[config.mk]
export PLATFORM = asap7
export DESIGN_NAME = dmem_lsu
export DESIGN_NICKNAME = d
export VERILOG_FILES = /design/src/rtl/dmem_lsu.sv
export SDC_FILE = /design/constraint.sdc
export NUM_CORES = 1
export LEC_CHECK = 0
export BUFFER_PORTS_ARGS = -buffer_cell BUFx2_ASAP7_75t_R
export CORE_ASPECT_RATIO = 1.5
export CORE_MARGIN = 1.5
export CORE_UTILIZATION = 25
export CORNER = WC
export CTS_BUF_LIST = BUFx2_ASAP7_75t_R
export DETAILED_ROUTE_END_ITERATION = 10
export PLACE_DENSITY_LB_ADDON = 0.08
export SLEW_MARGIN = 20
export SYNTH_ARGS = -nofsm -noshare
export SYNTH_HDL_FRONTEND = slang
export SYNTH_SLANG_ARGS = --single-unit
export TNS_END_PERCENT = 50
[constraint.sdc]
# times in ps, capacitances in fF
create_clock -name clk -period 563 [get_ports clk]
set_input_delay 28.15 -clock clk [delete_from_list [all_inputs] [get_ports clk]]
set_output_delay 28.15 -clock clk [all_outputs]
set_load 10 [all_outputs]
[src/rtl/dmem_lsu.sv]
// dmem_lsu: RV32I load/store unit in front of a one-cycle-latency word-addressed data memory.
// Four-state sequencer (IDLE/ACCESS/WAIT/RESP) with byte-lane steering and load extension.
`default_nettype none

module dmem_lsu #(
  parameter int XLEN       = 32,
  parameter int DMEM_WIDTH = 12
) (
  input  logic                  clk,
  input  logic                  rst,
  input  logic                  req_valid,
  output logic                  req_ready,
  input  logic                  req_we,
  input  logic [2:0]            req_funct3,
  input  logic [XLEN-1:0]       req_addr,
  input  logic [XLEN-1:0]       req_wdata,
  output logic                  rsp_valid,
  output logic [XLEN-1:0]       rsp_rdata,
  output logic                  rsp_fault,
  output logic [DMEM_WIDTH-1:0] mem_addr,
  output logic [XLEN-1:0]       mem_wdata,
  output logic                  mem_rden,
  output logic                  mem_wren,
  output logic [3:0]            mem_byteena,
  input  logic [XLEN-1:0]       mem_q
);

  localparam logic [1:0] IDLE   = 2'd0;
  localparam logic [1:0] ACCESS = 2'd1;
  localparam logic [1:0] WAIT   = 2'd2;
  localparam logic [1:0] RESP   = 2'd3;

  logic [1:0]      state;
  logic            we_q;
  logic [2:0]      f3_q;
  logic [1:0]      off_q;
  logic            fault_q;
  logic [XLEN-1:0] ld_q;

  logic            accept;
  logic            req_fault;
  logic [3:0]      req_be;
  logic [XLEN-1:0] req_wd;
  logic [XLEN-1:0] ld_shift;
  logic [XLEN-1:0] ld_ext;
  logic            unused_addr_hi;

  // Upper address bits fall outside the memory and simply wrap.
  assign unused_addr_hi = ^req_addr[XLEN-1:DMEM_WIDTH+2];

  assign accept    = req_valid && (state == IDLE);
  assign req_ready = (state == IDLE);

  always_comb begin
    req_fault = 1'b0;
    if (req_we) begin
      req_fault = req_funct3[2] || (req_funct3[1:0] == 2'b11);
    end else begin
      req_fault = (req_funct3 == 3'b011) || (req_funct3[2:1] == 2'b11);
    end
    if ((req_funct3[1:0] == 2'b01) && req_addr[0]) begin
      req_fault = 1'b1;
    end
    if ((req_funct3[1:0] == 2'b10) && (req_addr[1:0] != 2'b00)) begin
      req_fault = 1'b1;
    end
  end

  always_comb begin
    req_be = 4'b1111;
    req_wd = req_wdata;
    case (req_funct3[1:0])
      2'b00: begin
        req_be = 4'b0001 << req_addr[1:0];
        req_wd = {4{req_wdata[7:0]}};
      end
      2'b01: begin
        req_be = 4'b0011 << {req_addr[1], 1'b0};
        req_wd = {2{req_wdata[15:0]}};
      end
      default: begin
        req_be = 4'b1111;
        req_wd = req_wdata;
      end
    endcase
    if (!req_we) begin
      req_be = 4'b1111;
    end
  end

  always_ff @(posedge clk or posedge rst) begin
    if (rst) begin
      state   <= IDLE;
      we_q    <= 1'b0;
      f3_q    <= 3'b000;
      off_q   <= 2'b00;
      fault_q <= 1'b0;
      ld_q    <= '0;
    end else begin
      case (state)
        IDLE: begin
          if (accept) begin
            we_q    <= req_we;
            f3_q    <= req_funct3;
            off_q   <= req_addr[1:0];
            fault_q <= req_fault;
            state   <= req_fault ? RESP : ACCESS;
          end
        end
        ACCESS:  state <= we_q ? RESP : WAIT;
        WAIT: begin
          ld_q  <= mem_q;
          state <= RESP;
        end
        default: state <= IDLE;
      endcase
    end
  end

  // Memory-side registers only move for legal requests; stores alone update write data.
  always_ff @(posedge clk or posedge rst) begin
    if (rst) begin
      mem_addr    <= '0;
      mem_byteena <= 4'b0000;
      mem_wdata   <= '0;
    end else if (accept && !req_fault) begin
      mem_addr    <= req_addr[DMEM_WIDTH+1:2];
      mem_byteena <= req_be;
      if (req_we) begin
        mem_wdata <= req_wd;
      end
    end
  end

  assign mem_rden = (state == ACCESS) && !we_q;
  assign mem_wren = (state == ACCESS) && we_q;

  assign ld_shift = ld_q >> {off_q, 3'b000};

  always_comb begin
    case (f3_q)
      3'b000:  ld_ext = {{24{ld_shift[7]}}, ld_shift[7:0]};
      3'b001:  ld_ext = {{16{ld_shift[15]}}, ld_shift[15:0]};
      3'b100:  ld_ext = {24'd0, ld_shift[7:0]};
      3'b101:  ld_ext = {16'd0, ld_shift[15:0]};
      default: ld_ext = ld_shift;
    endcase
  end

  assign rsp_valid = (state == RESP);
  assign rsp_fault = (state == RESP) && fault_q;
  assign rsp_rdata = ((state == RESP) && !we_q && !fault_q) ? ld_ext : '0;

endmodule

`default_nettype wire

==> results of run 1 <==
==> critical path: cells and delay by family (launching register included) <==
family / cells / cell delay (ps)
and+or+nand+nor: 2 / 67
DFF: 1 / 114
buffers and inverters: 3 / 114
AOI/OAI and AO/OA: 2 / 114
==> layer usage <==
layer  track usage [%]  part of all wire, %
M2                13.0                   38
M3                14.7                   52
M4                2.72                  6.1
M5                2.17                  3.7
M6                   0                    0
M7                   0                    0
==> registers in the layout, indices dropped and copies added, names as in the netlist <==
name         flops
mem_byteena      4
ld_q            32
mem_wdata       32
mem_addr        12
fault_q          1
we_q             1
state            2
off_q            2
f3_q             3
==> synthesized netlist by cell type <==
| cell type | count |
|---|---|
| INVx3 | 1 |
| BUFx4f | 1 |
| NAND2x1 | 75 |
| INVx1 | 100 |
| BUFx2 | 39 |
| AOI21x1 | 28 |
| OA31x2 | 16 |
| AOI211x1 | 1 |
| DFFASRHQNx1 | 89 |
| OR2x2 | 12 |
| AND3x1 | 13 |
| OA21x2 | 85 |
| AND2x2 | 9 |
| OR4x1 | 5 |
| AND5x1 | 1 |
| NAND3x2 | 1 |
| BUFx3 | 6 |
| AO21x1 | 34 |
| NAND2x2 | 1 |
| BUFx12f | 2 |
| NOR2x1 | 27 |
| OA211x2 | 49 |
| AO221x1 | 1 |
| OR3x1 | 9 |
| TIEHIx1 | 1 |
| BUFx6f | 4 |
==> cell usage in the layout (no fill, tap or decap), drive strengths merged <==
master	instances
OR3	9
BUF	518
AND2	9
AO221	1
OR4	5
NAND3	1
AOI21	28
AOI211	1
INV	108
OA211	49
OA21	85
OR2	12
DFFASRHQN	89
OA31	16
AND3	13
AO21	34
TIEHI	89
AND5	1
NOR2	27
NAND2	76
==> how the worst max path moves through the flow <==
stage                   from             to
global route        off_q[0]  rsp_rdata[28]
global placement    off_q[0]  rsp_rdata[23]
CTS                 off_q[0]  rsp_rdata[11]
detailed placement  off_q[0]  rsp_rdata[25]
finish              off_q[0]  rsp_rdata[12]
floorplan           state[0]  rsp_rdata[10]
==> repair_timing <==
item | 4_1_cts | 5_1_grt
gates cloned | 0 | 2
pin swaps | 1 | 0
setup buffers | 8 | 1
endpoints found under the hold margin | 132 | 82
setup endpoints to repair | 32 | 40
hold buffers | 205 | 104
==> power breakdown <==
group	leakage (nW)	internal, mW	switching, mW	total, mW
Sequential	238	0.261	0.0502	0.311
Clock	17.0	0.0177	0.0544	0.0721
Combinational	1220	0.284	0.392	0.677
==> kinds of logic after synthesis <==
kind of cell | after synthesis
compound gates | 214
simple gates | 153
buf+inv | 153
flops | 89
other cells | 1
==> final cells by class <==
cell class	count	share of cell area, %
timing repair buffer	509	31.6
multi-input combinational	367	30.4
sequential	89	26.7
tap	162	3.74
inverter	101	3.55
tie	89	3.08
clock buffer	9	0.519
clock inverter	7	0.438
==> impl_metrics.toml, run 1 <==
[outcome]
status = "finished, final reports clean"

[worst_setup_path]
crit_slowest_cell = "DFFASRHQNx1"
endpoint_kind = "output pin"
rr_startpoint = "state[1]"
slowest_delay_ps = 114
rr_endpoint = "mem_wdata[24]"
critPathLaunchType = "register"
worstPathArrival_ps = 524
rr_worst_depth = 8
crit_chain = "BUFx6f > BUFx12f > NAND2x1 > OA211x2 > OR3x1 > OA211x2 > BUFx6f"
reg2reg_slack_ps = 28
critical_path_class = "register to output pin"
cp.required_ps = 535
path_max_fanout = 11

[logic_synthesis]
synthXorXnorAreaFrac_pct = 0
synth_area_leaders = "DFFASRHQNx1 (42%), OA21x2 (11%), NAND2x1 (8.1%), OA211x2 (7.1%), INVx1 (5.4%)"
yosysTopAreaCell = "DFFASRHQNx1"
synth_fa_ha_area_share_pct = 0
synth_seq_area_share_pct = 41.6
synth_compound_area_share_pct = 30.2
syn_inst = 610
synthSimpleGateAreaFrac_pct = 17.0
yosysUniqueCellTypes = 26
synth_area_per_cell_sq_um = 0.133
synth_top_cell_area_share_pct = 41.6
synth_seq_cells = 89
syn-cell-area_sq_um = 81.0
synth_comb_area_leader = "compound AO/OA/AOI/OAI gates"
ys_warn_count = 1

[layout]
syn_to_final_growth_pct = 56.1
final_core_util_pct = 39.5
regArea_sq_um = 33.7
nNetsFinal = 1269
layoutNonFillerInstCount = 1333
fin_area_sq_um = 126
fillers = 1766
layout-drive-gt1-share_pct = 60.4
diodes = 0
multi_input_area_sq_um = 38.4

[die]
die_h_um = 25.0
core_sq_um = 320
fp.dieArea_sq_um = 443
rows = 81
ios = 188
start_util_pct = 25.3
die_width_um = 17.7

[place]
hpwl_um = 1830
place_ws_ps = 56.7
dpl-instance-area_sq_um = 99.1
numPortBuffers = 169
dp_cells = 997
gp_congestion = 0.546

[cts]
cts.path.max_buffers = 2
cts_root_buf = "BUFx2"
clkLatencyLatePin_ps = 113
cts.sinks = 89
htree_levels = 3
numCtsBuffers = 9
cts.clk_slew.worst_paths_ps = 70
cts_tree = "built"

[run]
drv_cap = 0

[sta]
layout_setup_ws_ps = 10.4
hold_violations = 0
fin_crit_sh_pct = 98.2
tightest_slew_ps = 221
slew_viol_final = 0
rsz0062_at_grt = "yes"
clock_skew_ps = 11.3
setup_tns_ps = 0
hold-worst-slack_ps = 15.7
fmax_mhz = 1810
final-setup-viol-count = 0
period_minus_slack_ps = 553
slew_headroom_pct = 30.9

[drt]
vias = 7484
drc = 0
wl_m2_um = 955
viasPerCell = 5.61
wl_per_cell_um = 1.88
finalWirelength_um = 2500
dr_wl_m3_um = 1300
ant_nets = 0
drt_iter0_drc = 84
first_pass_iters = 3
dr_wl_m4_um = 152

[power_and_ir_drop]
peakVddDrop_uv = 2940
p_leak_nw = 1470
p_per_area_nw_per_um2 = 8390
report.power.total_mw = 1.06

[global_route]
grt_pass1_vias = 7166
grt_usage_pct = 6.71
grt_pass1_wl_um = 3770
grt_max_degree = 46
grt_overflow_total = 0

[hold_path]
min_from = "req_wdata[3]"
hold_path_class = "primary input to register"
worstHoldPathCells = 6
min_to = "mem_wdata[3]"
(Power assumes the default switching activity.)
==> run 2, diff against run 1 <==
--- a/config.mk
+++ b/config.mk
@@ -10,7 +10,7 @@
 export CORE_MARGIN = 1.5
 export CORE_UTILIZATION = 25
 export CORNER = WC
-export CTS_BUF_LIST = BUFx2_ASAP7_75t_R
+export CTS_BUF_LIST = BUFx4_ASAP7_75t_R BUFx8_ASAP7_75t_R BUFx16f_ASAP7_75t_R
 export DETAILED_ROUTE_END_ITERATION = 10
 export PLACE_DENSITY_LB_ADDON = 0.08
 export SLEW_MARGIN = 20
==> impl_metrics.toml, run 2 (synthesized netlist as in run 1, its figures left out) <==
[layout]
final_common_cell = "BUFx2"
diodes = 0
layout-drive-gt1-share_pct = 49.7
syn_to_final_growth_pct = 33.0
mostFrequentLayoutCells = "BUFx2 (261), INVx1 (99), DFFASRHQNx1 (89), TIEHIx1 (89), OA21x2 (85)"
reg.largest.list = "ld_q x32, mem_wdata x32, mem_addr x12"
nNetsFinal = 1034

[worst_setup_path]
reg2reg_slack_ps = 74
path_buf_inv = 3
critPathLaunchType = "register"
cp.required_ps = 535
critical_path_class = "register to output pin"
worstPathArrival_ps = 511
rr_worst_depth = 6
cp_common_cell = "OA211x2"
slowest_delay_ps = 94
crit_slowest_cell = "DFFASRHQNx1"
path_max_fanout = 29
cp_top_family = "buffers and inverters"
crit_chain = "BUFx6f > BUFx10 > NAND2x1 > OA211x2 > OR3x1 > OA211x2 > BUFx2"
rr_startpoint = "state[1]"
rr_endpoint = "mem_wdata[24]"
endpoint_kind = "output pin"

[drt]
dr_wl_m4_um = 170
dr_wl_m3_um = 1150
drc = 0
viasPerCell = 5.93
finalWirelength_um = 2320
first_pass_iters = 4
drt_iter0_drc = 88
wl_m2_um = 899
wl_per_cell_um = 2.11
vias = 6506
ant_nets = 0
highest_layer = "M5"

[sta]
fmax_mhz = 1850
period_minus_slack_ps = 539
layout_setup_ws_ps = 23.7
tightest_slew_ps = 215
rsz0062_at_grt = "no"
slew_viol_final = 0
final-setup-viol-count = 0
hold_violations = 0
hold-worst-slack_ps = 4.49
clock_skew_ps = 5.10
slew_headroom_pct = 33.0
setup_tns_ps = 0
fin_crit_sh_pct = 95.8

[outcome]
status = "finished, final reports clean"

[cts]
cts_tree = "built"
htree_levels = 3
cts.clk_slew.worst_paths_ps = 29
numCtsBuffers = 9
cts.path.max_buffers = 2
clkLatencyLatePin_ps = 81
cts_root_buf = "BUFx8"
cts.sinks = 89

[global_route]
grt_max_degree = 46
grt_pass1_wl_um = 3560
grt_pass1_vias = 6460
grt_usage_pct = 6.39
grt_overflow_total = 0

[hold_path]
worstHoldPathCells = 4
min_from = "req_wdata[29]"
min_to = "mem_wdata[29]"
hold_path_class = "primary input to register"

[die]
die_h_um = 25.0
rows = 81
die_width_um = 17.7
start_util_pct = 25.3
ios = 188
core_sq_um = 320
fp.dieArea_sq_um = 443

[place]
numPortBuffers = 169
hpwl_um = 1830
gp_congestion = 0.546
place_ws_ps = 56.7

[run]
drv_cap = 0

[power_and_ir_drop]
p_leak_nw = 1110
peakVddDrop_uv = 2880
p_per_area_nw_per_um2 = 9330
-- run 2: layer usage --
layer,track usage [%],up-vias
M5,2.25,0
M2,12.7,3592
M4,2.67,86
M1,-,2549
M7,0,-
M3,13.5,279
M6,0,0
-- run 2: final cells by class --
| cell class | instances | area, sq um |
|---|---|---|
| clock buffer | 9 | 1.57 |
| clock inverter | 7 | 0.554 |
| fill | 1671 | 212 |
| inverter | 101 | 4.49 |
| multi-input combinational | 367 | 38.2 |
| sequential | 89 | 33.7 |
| tap | 162 | 4.72 |
| tie | 89 | 3.89 |
| timing repair buffer | 274 | 20.6 |
-- run 2: through the flow --
step | utilization (%) | power, mW | cells | instance area [sq um]
floorplan | - | 0.794 | 698 | 84.9
global placement | 31.0 | 0.894 | 997 | 99.1
detailed placement | 31.0 | 0.896 | 997 | 99.1
CTS | 33.2 | 1.01 | 1082 | 106
global route | 33.7 | 1.05 | 1098 | 108
finish | 33.7 | 1.01 | 1098 | 108
-- run 2: repair_timing --
item                                    CTS  global route
pin swaps                                 0             1
endpoints found under the hold margin   108             9
hold buffers                             65             9
setup buffers                             4             7
endpoints found under the setup margin   24            23
gates resized for setup                   1             2
-- run 2: tightest hold or removal path, delay by kind of cell --
kind                   cells  cell delay (ps)
AND/OR/NAND/NOR            1               13
buffers and inverters      1               25
AO/OA/AOI/OAI              2               45
-- run 2: worst max path at each step --
stage	slack [ps]	to	cells past startpoint	start
2_1_floorplan	99	rsp_rdata[10]	5	state[0]
3_3_place_gp	62	rsp_rdata[23]	6	off_q[0]
3_5_place_dp	57	rsp_rdata[25]	6	off_q[0]
4_1_cts	6	rsp_rdata[25]	7	off_q[1]
5_1_grt	3	rsp_rdata[22]	5	state[0]
6_report	24	rsp_rdata[8]	7	off_q[0]
-- run 2: power breakdown --
part	internal (mW)	switching, mW	leakage [nW]	total, mW
clock network	0.0469	0.0556	38.2	0.103
logic	0.220	0.368	836	0.590
registers	0.262	0.0507	238	0.313
total	0.529	0.475	1110	1.01
